===== src/rtl/alu_seq_unit_if.sv =====
// rtl/alu_seq_unit_if.sv - request/response bus for alu_seq_unit
interface alu_seq_unit_if #(
    parameter int WIDTH = 32
);
    logic             req_valid;
    logic             req_ready;
    logic [WIDTH-1:0] rda;
    logic [WIDTH-1:0] rdx;
    logic [3:0]       alu_decode;
    logic             rsp_valid;
    logic             rsp_ready;
    logic [WIDTH-1:0] result;
    logic             div_zero;
    logic             illegal_op;

    modport master (
        output req_valid, rda, rdx, alu_decode, rsp_ready,
        input  req_ready, rsp_valid, result, div_zero, illegal_op
    );

    modport slave (
        input  req_valid, rda, rdx, alu_decode, rsp_ready,
        output req_ready, rsp_valid, result, div_zero, illegal_op
    );
endinterface


===== src/rtl/alu_seq_unit.sv =====
// rtl/alu_seq_unit.sv - handshaked ALU with iterative MUL/DIV (ALU_FAST_MUL_EN: single-cycle MUL)
module alu_seq_unit #(
    parameter int WIDTH = 32,
    parameter int SHW   = $clog2(WIDTH)
) (
    input  logic           clk,
    input  logic           rst_n,
    alu_seq_unit_if.slave  io_bus
);
    localparam logic [3:0] OP_ADD = 4'b0001, OP_SUB = 4'b0010, OP_MUL = 4'b0101,
                           OP_DIV = 4'b0110, OP_OR  = 4'b0111, OP_AND = 4'b1000,
                           OP_XOR = 4'b1001, OP_SLL = 4'b1010, OP_SRL = 4'b1011,
                           OP_SLT = 4'b1100;
    localparam logic [SHW:0] CNT_MAX = (SHW+1)'(WIDTH);
    localparam logic [SHW:0] CNT_ONE = (SHW+1)'(1);

    typedef enum logic [2:0] {S_IDLE, S_EXEC1, S_MUL, S_DIV, S_RESP} state_t;

    state_t           r_state, w_next;
    logic             r_run;
    logic [WIDTH-1:0] r_result, r_a, r_b, r_acc;
    logic [SHW:0]     r_cnt;
    logic             r_div_zero, r_illegal;

    logic             w_accept, w_rsp_hs, w_cnt_done;
    logic [WIDTH-1:0] w_alu_res, w_mul_acc, w_rem_sh, w_rem_next;
    logic             w_dz, w_il, w_is_mul, w_is_div, w_div_ge;

    assign io_bus.req_ready  = r_run && (r_state == S_IDLE);
    assign io_bus.rsp_valid  = (r_state == S_RESP);
    assign io_bus.result     = r_result;
    assign io_bus.div_zero   = r_div_zero;
    assign io_bus.illegal_op = r_illegal;

    assign w_accept   = io_bus.req_valid && io_bus.req_ready;
    assign w_rsp_hs   = io_bus.rsp_valid && io_bus.rsp_ready;
    assign w_cnt_done = (r_cnt == CNT_MAX);

    always_comb begin
        w_alu_res = '0;
        w_dz      = 1'b0;
        w_il      = 1'b0;
        w_is_mul  = 1'b0;
        w_is_div  = 1'b0;
        case (io_bus.alu_decode)
            OP_ADD: w_alu_res = io_bus.rda + io_bus.rdx;
            OP_SUB: w_alu_res = io_bus.rda - io_bus.rdx;
`ifdef ALU_FAST_MUL_EN
            OP_MUL: w_alu_res = io_bus.rda * io_bus.rdx;
`else
            OP_MUL: w_is_mul = 1'b1;
`endif
            OP_DIV: begin
                // Divide-by-zero short-circuits to a one-cycle response
                if (io_bus.rdx == '0) begin
                    w_alu_res = '1;
                    w_dz      = 1'b1;
                end else begin
                    w_is_div  = 1'b1;
                end
            end
            OP_OR:  w_alu_res = io_bus.rda | io_bus.rdx;
            OP_AND: w_alu_res = io_bus.rda & io_bus.rdx;
            OP_XOR: w_alu_res = io_bus.rda ^ io_bus.rdx;
            OP_SLL: w_alu_res = io_bus.rda << io_bus.rdx[SHW-1:0];
            OP_SRL: w_alu_res = io_bus.rda >> io_bus.rdx[SHW-1:0];
            OP_SLT: w_alu_res = {{(WIDTH-1){1'b0}}, (io_bus.rda < io_bus.rdx)};
            default: w_il = 1'b1;
        endcase
    end

    // r_a holds the shifting multiplicand (MUL) or dividend/quotient (DIV); r_acc the product or remainder
    assign w_mul_acc  = r_b[0] ? (r_acc + r_a) : r_acc;
    assign w_rem_sh   = {r_acc[WIDTH-2:0], r_a[WIDTH-1]};
    assign w_div_ge   = r_acc[WIDTH-1] || (w_rem_sh >= r_b);
    assign w_rem_next = w_div_ge ? (w_rem_sh - r_b) : w_rem_sh;

    always_ff @(posedge clk or negedge rst_n) begin
        if (!rst_n) r_state <= S_IDLE;
        else        r_state <= w_next;
    end

    always_comb begin
        w_next = r_state;
        case (r_state)
            S_IDLE:  if (w_accept) w_next = w_is_mul ? S_MUL : (w_is_div ? S_DIV : S_EXEC1);
            S_EXEC1: w_next = S_RESP;
            S_MUL:   if (w_cnt_done) w_next = S_RESP;
            S_DIV:   if (w_cnt_done) w_next = S_RESP;
            S_RESP:  if (w_rsp_hs) w_next = S_IDLE;
            default: w_next = S_IDLE;
        endcase
    end

    always_ff @(posedge clk or negedge rst_n) begin
        if (!rst_n) begin
            r_run      <= 1'b0;
            r_result   <= '0;
            r_a        <= '0;
            r_b        <= '0;
            r_acc      <= '0;
            r_cnt      <= '0;
            r_div_zero <= 1'b0;
            r_illegal  <= 1'b0;
        end else begin
            r_run <= 1'b1;
            case (r_state)
                S_IDLE: begin
                    if (w_accept) begin
                        r_div_zero <= w_dz;
                        r_illegal  <= w_il;
                        r_cnt      <= '0;
                        r_a        <= io_bus.rda;
                        r_b        <= io_bus.rdx;
                        r_acc      <= '0;
                        if (!w_is_mul && !w_is_div) r_result <= w_alu_res;
                    end
                end
                S_MUL: begin
                    if (w_cnt_done) begin
                        r_result <= r_acc;
                    end else begin
                        r_acc <= w_mul_acc;
                        r_a   <= r_a << 1;
                        r_b   <= r_b >> 1;
                        r_cnt <= r_cnt + CNT_ONE;
                    end
                end
                S_DIV: begin
                    if (w_cnt_done) begin
                        r_result <= r_a;
                    end else begin
                        r_acc <= w_rem_next;
                        r_a   <= {r_a[WIDTH-2:0], w_div_ge};
                        r_cnt <= r_cnt + CNT_ONE;
                    end
                end
                S_RESP: begin
                    if (w_rsp_hs) begin
                        r_div_zero <= 1'b0;
                        r_illegal  <= 1'b0;
                    end
                end
                default: ;
            endcase
        end
    end
endmodule


===== src/flat_wrapper.sv =====
// flat-port wrapper written by rule: the top's interface ports become plain ports
module alu_seq_unit_flat 
#(
    parameter int WIDTH = 32,
    parameter int SHW   = $clog2(WIDTH)
)
  (clk, rst_n, io_bus_req_valid, io_bus_rda, io_bus_rdx, io_bus_alu_decode, io_bus_rsp_ready, io_bus_req_ready, io_bus_rsp_valid, io_bus_result, io_bus_div_zero, io_bus_illegal_op);
  alu_seq_unit_if #(.WIDTH(WIDTH)) io_bus_i ();
  input  logic clk;
  input  logic rst_n;
  input wire logic [$bits(io_bus_i.req_valid)-1:0] io_bus_req_valid;
  input wire logic [$bits(io_bus_i.rda)-1:0] io_bus_rda;
  input wire logic [$bits(io_bus_i.rdx)-1:0] io_bus_rdx;
  input wire logic [$bits(io_bus_i.alu_decode)-1:0] io_bus_alu_decode;
  input wire logic [$bits(io_bus_i.rsp_ready)-1:0] io_bus_rsp_ready;
  output wire logic [$bits(io_bus_i.req_ready)-1:0] io_bus_req_ready;
  output wire logic [$bits(io_bus_i.rsp_valid)-1:0] io_bus_rsp_valid;
  output wire logic [$bits(io_bus_i.result)-1:0] io_bus_result;
  output wire logic [$bits(io_bus_i.div_zero)-1:0] io_bus_div_zero;
  output wire logic [$bits(io_bus_i.illegal_op)-1:0] io_bus_illegal_op;
  assign io_bus_i.req_valid = io_bus_req_valid;
  assign io_bus_i.rda = io_bus_rda;
  assign io_bus_i.rdx = io_bus_rdx;
  assign io_bus_i.alu_decode = io_bus_alu_decode;
  assign io_bus_i.rsp_ready = io_bus_rsp_ready;
  assign io_bus_req_ready = io_bus_i.req_ready;
  assign io_bus_rsp_valid = io_bus_i.rsp_valid;
  assign io_bus_result = io_bus_i.result;
  assign io_bus_div_zero = io_bus_i.div_zero;
  assign io_bus_illegal_op = io_bus_i.illegal_op;
  alu_seq_unit #(.WIDTH(WIDTH), .SHW(SHW)) u_core (.clk(clk), .rst_n(rst_n), .io_bus(io_bus_i));
endmodule

===== config.mk =====
export PLATFORM = ihp-sg13g2
export DESIGN_NAME = alu_seq_unit_flat
export DESIGN_NICKNAME = d
export VERILOG_FILES = /design/src/rtl/alu_seq_unit_if.sv /design/src/rtl/alu_seq_unit.sv /design/src/flat_wrapper.sv
export SDC_FILE = /design/constraint.sdc
export NUM_CORES = 1
export LEC_CHECK = 0
export ABC_AREA = 1
export BUFFER_PORTS_ARGS = -buffer_cell sg13g2_buf_2
export CELL_PAD_IN_SITES_DETAIL_PLACEMENT = 1
export CELL_PAD_IN_SITES_GLOBAL_PLACEMENT = 2
export CORE_ASPECT_RATIO = 1.2
export CORE_MARGIN = 18
export CORE_UTILIZATION = 33
export DETAILED_ROUTE_END_ITERATION = 10
export PLACE_DENSITY = 0.74
export SYNTH_ARGS = -nofsm -noshare
export SYNTH_HDL_FRONTEND = slang
export SYNTH_SLANG_ARGS = --single-unit

===== constraint.sdc =====
create_clock -name clk -period 3.1 [get_ports clk]
set_clock_uncertainty 0.05 [all_clocks]
set_input_delay 0.62 -clock clk [delete_from_list [all_inputs] [get_ports clk]]
set_output_delay 0.62 -clock clk [all_outputs]
set_load 0.02 [all_outputs]

==> run metrics, run 1 <==
maximum level of the CTS H-tree=5; violated checks=fanout limit, setup timing; # DRC=0; final routed wire length divided by cell count=33.96 µm; MaxCap Viol Count=0; final setup violation count=44; placed cell area=33290 µm²; Hold WC Path Type=reg2reg; total vias in the final route=24.00k; antenna diode instance count=0; biggest cell delay along the critical path=0.19 ns; post-synthesis cell count=2900; global-route wire length before repair=185200 µm; TritonCTS clock tree=built; xor/xnor share of the synthesized area=2.207%; post-route antenna net violation count=0; period utilization=132.4%; total design power=17.95 mW; mux share of post-synthesis cell area=1.937%; fmax=0.2436 GHz; portion of synthesized cell area occupied by the leading cell type=22.19%; cell at the slowest stage of the critical path=sg13g2_dfrbpq_2; Synth Flop Type=sg13g2_dfrbpq_1; slew of the pin with the lowest slew margin=0.5711 ns; final design area excluding fillers=39680 µm²; Avg Cell Area, Syn=10.66 µm²; Setup crit start kind=register; effective utilization at floorplan=33.33%; clk buf depth=3; Max transition margin=77.22%; min-delay src=u_core.io_bus.result[23]; register clock-pin slew on the reported worst setup and hold paths=0.02 ns; grt Metal2 use=33.73%; fraction of final layout cells with drive strength greater than 1=14.47%; antenna violations before repair=0; type of destination of the critical path=register; unrepaired setup endpoints after global routing=yes; max-slew violations=0; Area contributors post-synth=sg13g2_dfrbpq_1 22%, sg13g2_nand2_1 14%, sg13g2_o21ai_1 7.6%; aggregate global-route resource usage=13.99%; data arrival time of the critical path=4.22 ns; overall die width=315.4 µm; synthesis-to-finish area growth=28.34%; CTS buffer count=49; GR Layer Usage Metal3=19.93%; die footprint=117100 µm²; leftover overflow at the end of global routing=0; number of cells in the design after placement=3266; required time at the worst-slack endpoint=3.21 ns; via density per instance=6.420; height of the chip=371.3 µm; Worst path most repeated cell=sg13g2_buf_1; largest fanout on the critical path=3; simple-gate area share of the yosys netlist=34.84%; Yosys warning count=1; busiest layer in global routing=Metal2; Port-buffer cells=107; maximum number of pins on one net before global-route repair=17; Final Critical Period=4.105 ns; leakage power total=3094 nW; status=finished with violations; Well-Tap Cells=0; compound-gate portion of the synthesized area=22.84%; count of placed standard cells in the final layout, fillers left out=3739; power density over the cells=452.3 nW/µm²; setup slack after placement=-0.5919 ns; maximum VDD drop=13.22 mV; standard-cell rows=88; startpoint of the worst setup timing path=u_core.r_acc[0]; buffer cell driving the clock tree root=sg13g2_buf_16; startpoint of the worst-slack reg-to-reg timing path=u_core.r_acc[0]; routing usage on Metal4=4.006%; #FFs+latches synth=140; library cell occupying the most area in the post-synthesis netlist=sg13g2_dfrbpq_1; sequential-to-total area share from yosys stat=22.19%; total wirelength of the detailed-routed design=127000 µm; worst setup margin=-1.005 ns; Final Hold Viols=0; I/O pins=108; largest family of logic cells by synthesized area=simple AND/OR/NAND/NOR gates; clock insertion delay at the later pin of the skew report=0.30 ns; Iteration-0 DRC Markers=1892; number of global-route vias before repair=24.11k; combined area of all synthesized cells=30920 µm²; total number of nets in the final design=3801; sinks on the clock net=140; Syn Nets=2972; gpl congestion=0.5962; TritonRoute pass-1 iters=5; max-fanout violation count=1; detailed placement HPWL=93220 µm; kind of critical path=reg2reg; unique cell type count in the Yosys netlist=35; Core Region=92770 µm²
==> cells in the mapped netlist (all sizes together) (31+ instances only) <==
master	instances
nor2	293
mux2	33
a21o	31
inv	415
a221oi	54
buf	229
dfrbpq	140
xnor2	43
nand2b	51
a21oi	257
nand3	172
nor3	40
nand2	687
a22oi	107
o21ai	258
==> cells in the final DEF, fill, tap and decap left out, types with 13 or more instances in the layout <==
master           count
sg13g2_a221oi_1     54
sg13g2_buf_8        17
sg13g2_nor2b_1      20
sg13g2_nand2_2     187
sg13g2_nor4_1       17
sg13g2_buf_1       808
sg13g2_a22oi_1     107
sg13g2_nand2b_1     40
sg13g2_mux2_1       33
sg13g2_o21ai_1     258
sg13g2_inv_1       390
sg13g2_nand4_1      15
sg13g2_inv_2        30
sg13g2_dfrbpq_1    137
sg13g2_buf_4        14
sg13g2_nor2_1      270
sg13g2_nand3_1     172
sg13g2_a21oi_2      23
sg13g2_a21oi_1     234
sg13g2_nor3_1       36
sg13g2_buf_2       156
sg13g2_buf_16       62
sg13g2_xnor2_1      43
sg13g2_nor2_2       23
sg13g2_nand2_1     500
sg13g2_a21o_1       30
sg13g2_and2_1       13
==> state kept, by name, summed over array words and instances, names as in the netlist <==
name	count
u_core.io_bus.div_zero	1
u_core.r_a	32
u_core.io_bus.result	32
u_core.r_cnt	6
u_core.r_acc	32
u_core.r_run	1
u_core.r_b	32
u_core.io_bus.illegal_op	1
u_core.r_state	3
==> power by group <==
part	switching, mW	internal [mW]
registers	0.629	3.69
logic	5.87	4.56
clock network	0.892	2.30
total	7.39	10.6
==> critical path, delay by kind of cell (launching register included) <==
kind | cells | cell delay (ns)
AND/OR/NAND/NOR | 20 | 1.56
buffers and inverters | 20 | 1.51
AO/OA/AOI/OAI | 6 | 0.65
flip-flops | 1 | 0.19
==> area by class of cell <==
type | instances | area (µm²)
inverters | 415 | 2373
tie cells | 1 | 7.258
clock buffers | 49 | 2223
repair buffers | 1008 | 8473
flip-flops and latches | 140 | 6864
multi-input cells | 2114 | 19670
clock inverters | 12 | 65.32
fillers | 7445 | 53090
==> worst paths after layout <==
check,to,slack (ns),depth (start not counted)
max reg2reg,u_core.r_acc[20],-1.01,46
min,u_core.io_bus.result[23],0.24,2
min reg2reg,u_core.io_bus.result[23],0.24,2
max in group asynchronous,u_core.r_acc[29],1.56,4
max,u_core.r_acc[20],-1.01,46
min in group asynchronous,u_core.r_acc[12],0.73,2
==> per-stage QoR <==
step	util (%)	setup TNS (ns)	hold slack (ns)
after CTS	42.46	-11.91	0.2463
after global routing	42.77	-42.26	0.2622
after global placement	35.87	-13.11	0.2228
after detailed placement	35.88	-21.36	0.2375
final	42.77	-30.31	0.2447
after floorplan	-	-0.2211	0.2115
==> routing by layer <==
metal,routed length (µm),part of all wire [%]
Metal5,155,0.12
Metal2,60630,48
Metal3,51030,40
Metal4,15170,12
==> what timing repair did <==
action                                 4_1_cts  5_1_grt
gates cloned                                 0        0
setup endpoints to repair                   41       54
pin swaps                                   48       97
endpoints found under the hold margin        0        0
setup buffers                              471       82
hold buffers                                 0        0
gates resized for setup                     80      116
==> cells by family (layout without fill, tap and decap cells) <==
group | after synthesis | after routing
buffers and inverters | 645 | 1484
other | 1 | 1
XOR/XNOR | 47 | 47
AO/OA/AOI/OAI | 707 | 707
flip-flops | 140 | 140
multiplexers | 33 | 33
AND/OR/NAND/NOR | 1327 | 1327
Power figures use the tool's default switching activity.
==> inputs of run 2 (changes only) <==
- MAX_ROUTING_LAYER: default -> Metal4
- SETUP_SLACK_MARGIN: default -> 0.02
==> run 2 against run 1 <==
The flow still finishes with violations (fanout limit, setup timing). Routed wire length down 0.14%. Cell count up 1.1%. Via count is 0.97% higher. Die area stayed put. Non-clock buffer count grew 42. Critical path depth shrank 2. Combinational power is 6% lower. Sequential cell count unchanged. Sequential power is essentially flat. Clock power barely moved. Hold slack lost 0.0070 ns. Critical endpoint unchanged. Largest cell class unchanged.
==> run metrics, run 2 (same netlist as run 1, synthesis figures left out) <==
status=finished with violations; violated checks=fanout limit, setup timing; TritonCTS clock tree=built; register clock-pin slew on the reported worst setup and hold paths=0.02 ns (about the same); aggregate global-route resource usage=19.11% (+5.1 points); final setup violation count=47 (+6.8%); Max transition margin=75.18% (-2.0 points); Worst path most repeated cell=sg13g2_buf_1; Final Critical Period=4.001 ns (-0.1040 ns); Hold WC Path Type=reg2reg; max-slew violations=0 (unchanged); worst hold slack=0.2377 ns (-0.007038 ns); MaxCap Viol Count=0 (unchanged); clock insertion delay at the later pin of the skew report=0.32 ns (+0.02 ns); synthesis-to-finish area growth=28.79%; most common cell after layout, fill and taps aside=sg13g2_buf_1; Core Region=92770 µm² (unchanged); # DRC=0 (unchanged); Port-buffer cells=107 (unchanged); DRT Metal2 WL=62070 µm (+2.4%); overall die width=315.4 µm (unchanged); period utilization=129.1% (-3.4 points); unrepaired setup endpoints after global routing=yes; CTS buffer count=49 (unchanged); worst reg-to-reg setup slack=-0.90 ns (+0.10 ns); biggest cell delay along the critical path=0.21 ns (+0.02 ns); fmax=0.2499 GHz (+2.6%); Hold-fix buffers, CTS=0 (unchanged); total number of nets in the final design=3843 (+1.1%); placed cell area=33250 µm² (about the same); number of global-route vias before repair=24.40k (+1.2%); Iteration-0 DRC Markers=1963 (+3.8%); buffer cell driving the clock tree root=sg13g2_buf_16; height of the chip=371.3 µm (unchanged); top library cells by usage in the layout, fill and taps aside=844 x sg13g2_buf_1, 514 x sg13g2_nand2_1, 390 x sg13g2_inv_1; kind of critical path=reg2reg; detailed placement HPWL=93440 µm (+0.23%); maximum VDD drop=8.432 mV (-36%); maximum level of the CTS H-tree=5 (unchanged); post-route antenna net violation count=0 (unchanged); data arrival time of the critical path=4.13 ns (-0.09 ns); largest fanout on the critical path=4 (+1); TritonRoute pass-1 iters=5 (unchanged); Final Hold Viols=0 (unchanged); type of destination of the critical path=register; clk buf depth=3 (unchanged); power density over the cells=433.1 nW/µm² (-4.2%); antenna diode instance count=0 (unchanged); maximum number of pins on one net before global-route repair=17 (unchanged); final routed wire length divided by cell count=33.54 µm (-1.3%); cell at the slowest stage of the critical path=sg13g2_dfrbpq_2; slew of the pin with the lowest slew margin=0.6223 ns (+0.05121 ns); number of cells in the design after placement=3269 (+0.092%); standard-cell rows=88 (unchanged); via density per instance=6.410 (-0.16%); worst setup margin=-0.9012 ns (+0.1040 ns); WL Metal3=50830 µm (-0.39%); gpl congestion=0.7654 (+28%); required time at the worst-slack endpoint=3.23 ns (+0.02 ns); max-fanout violation count=1 (unchanged); leakage power total=3083 nW (-0.35%); total vias in the final route=24.24k (+0.97%); leftover overflow at the end of global routing=0 (unchanged); Setup crit start kind=register; global-route wire length before repair=185500 µm (+0.19%); I/O pins=108 (unchanged); die footprint=117100 µm² (unchanged); total wirelength of the detailed-routed design=126800 µm (-0.14%); setup slack after placement=-0.6485 ns (-0.05663 ns); effective utilization at floorplan=33.33% (unchanged); antenna violations before repair=0 (unchanged); count of placed standard cells in the final layout, fillers left out=3781 (+1.1%); fraction of final layout cells with drive strength greater than 1=14.41% (-0.055 points); Well-Tap Cells=0 (unchanged); routed length on Metal4=13900 µm (-8.4%); sinks on the clock net=140 (unchanged); final design area excluding fillers=39820 µm² (+0.36%)
==> run 2: changes by cell type in the layout (fill, tap and decap cells not counted), moves of 3 or more <==
| cell | before | now |
|---|---|---|
| sg13g2_a21oi_1 | 234 | 228 |
| sg13g2_nand2_1 | 500 | 514 |
| sg13g2_nor4_1 | 17 | 14 |
| sg13g2_buf_16 | 62 | 56 |
| sg13g2_nand2_2 | 187 | 173 |
| sg13g2_nor4_2 | 1 | 4 |
| sg13g2_buf_2 | 156 | 167 |
| sg13g2_a21oi_2 | 23 | 29 |
| sg13g2_buf_1 | 808 | 844 |
==> run 2: timing repair <==
item,in CTS,in global routing
cloned,0,0
setup buffers,513,151
resized for setup,72,116
pin swaps,51,102
endpoints found under the hold margin,0,0
setup endpoints to repair,47,63
==> run 2: power breakdown <==
group	switching (mW)	total, mW	internal (mW)
clock	0.899	3.20	2.30
combinational	5.61	9.75	4.14
sequential	0.596	4.29	3.70
==> run 2: worst max-delay path, delay by kind of cell, from the launching register on <==
family	cells	cell delay [ns]
buffers and inverters	19	1.48
AOI/OAI and AO/OA	5	0.53
DFF	1	0.21
and+or+nand+nor	20	1.58
==> run 2: final timing paths <==
check	end	start	depth (start not counted)
min in group asynchronous	u_core.r_a[14]	rst_n	1
worst min-delay path	u_core.io_bus.result[5]	u_core.io_bus.result[5]	2
worst max register to register	u_core.r_acc[20]	u_core.r_acc[1]	44
worst min register to register	u_core.io_bus.result[5]	u_core.io_bus.result[5]	2
worst max-delay path	u_core.r_acc[20]	u_core.r_acc[1]	44
max in group asynchronous	u_core.r_acc[20]	rst_n	4
==> run 2: cell type report <==
class                      count  area, µm²
multi-input combinational   2114      19690
fill                        7474      52950
sequential                   140       6866
inverter                     415       2370
timing repair buffer        1050       8595
clock inverter                12      65.32
tie                            1      7.258
clock buffer                  49       2223
==> run 2: metrics by stage <==
| step | setup TNS (ns) | util (%) | power (mW) |
|---|---|---|---|
| floorplan | -0.2232 | - | 8.720 |
| global placement | -17.32 | 35.85 | 10.75 |
| detailed placement | -22.14 | 35.85 | 10.96 |
| CTS | -11.90 | 42.80 | 15.80 |
| global route | -35.29 | 42.92 | 18.35 |
| finish | -25.23 | 42.92 | 17.25 |
==> run 2: routing by layer <==
metal   share of wire [%]  global-route usage [%]
Metal2                 49                   34.14
Metal3                 40                   19.88
Metal4                 11                   3.109
Metal5                  0                       -
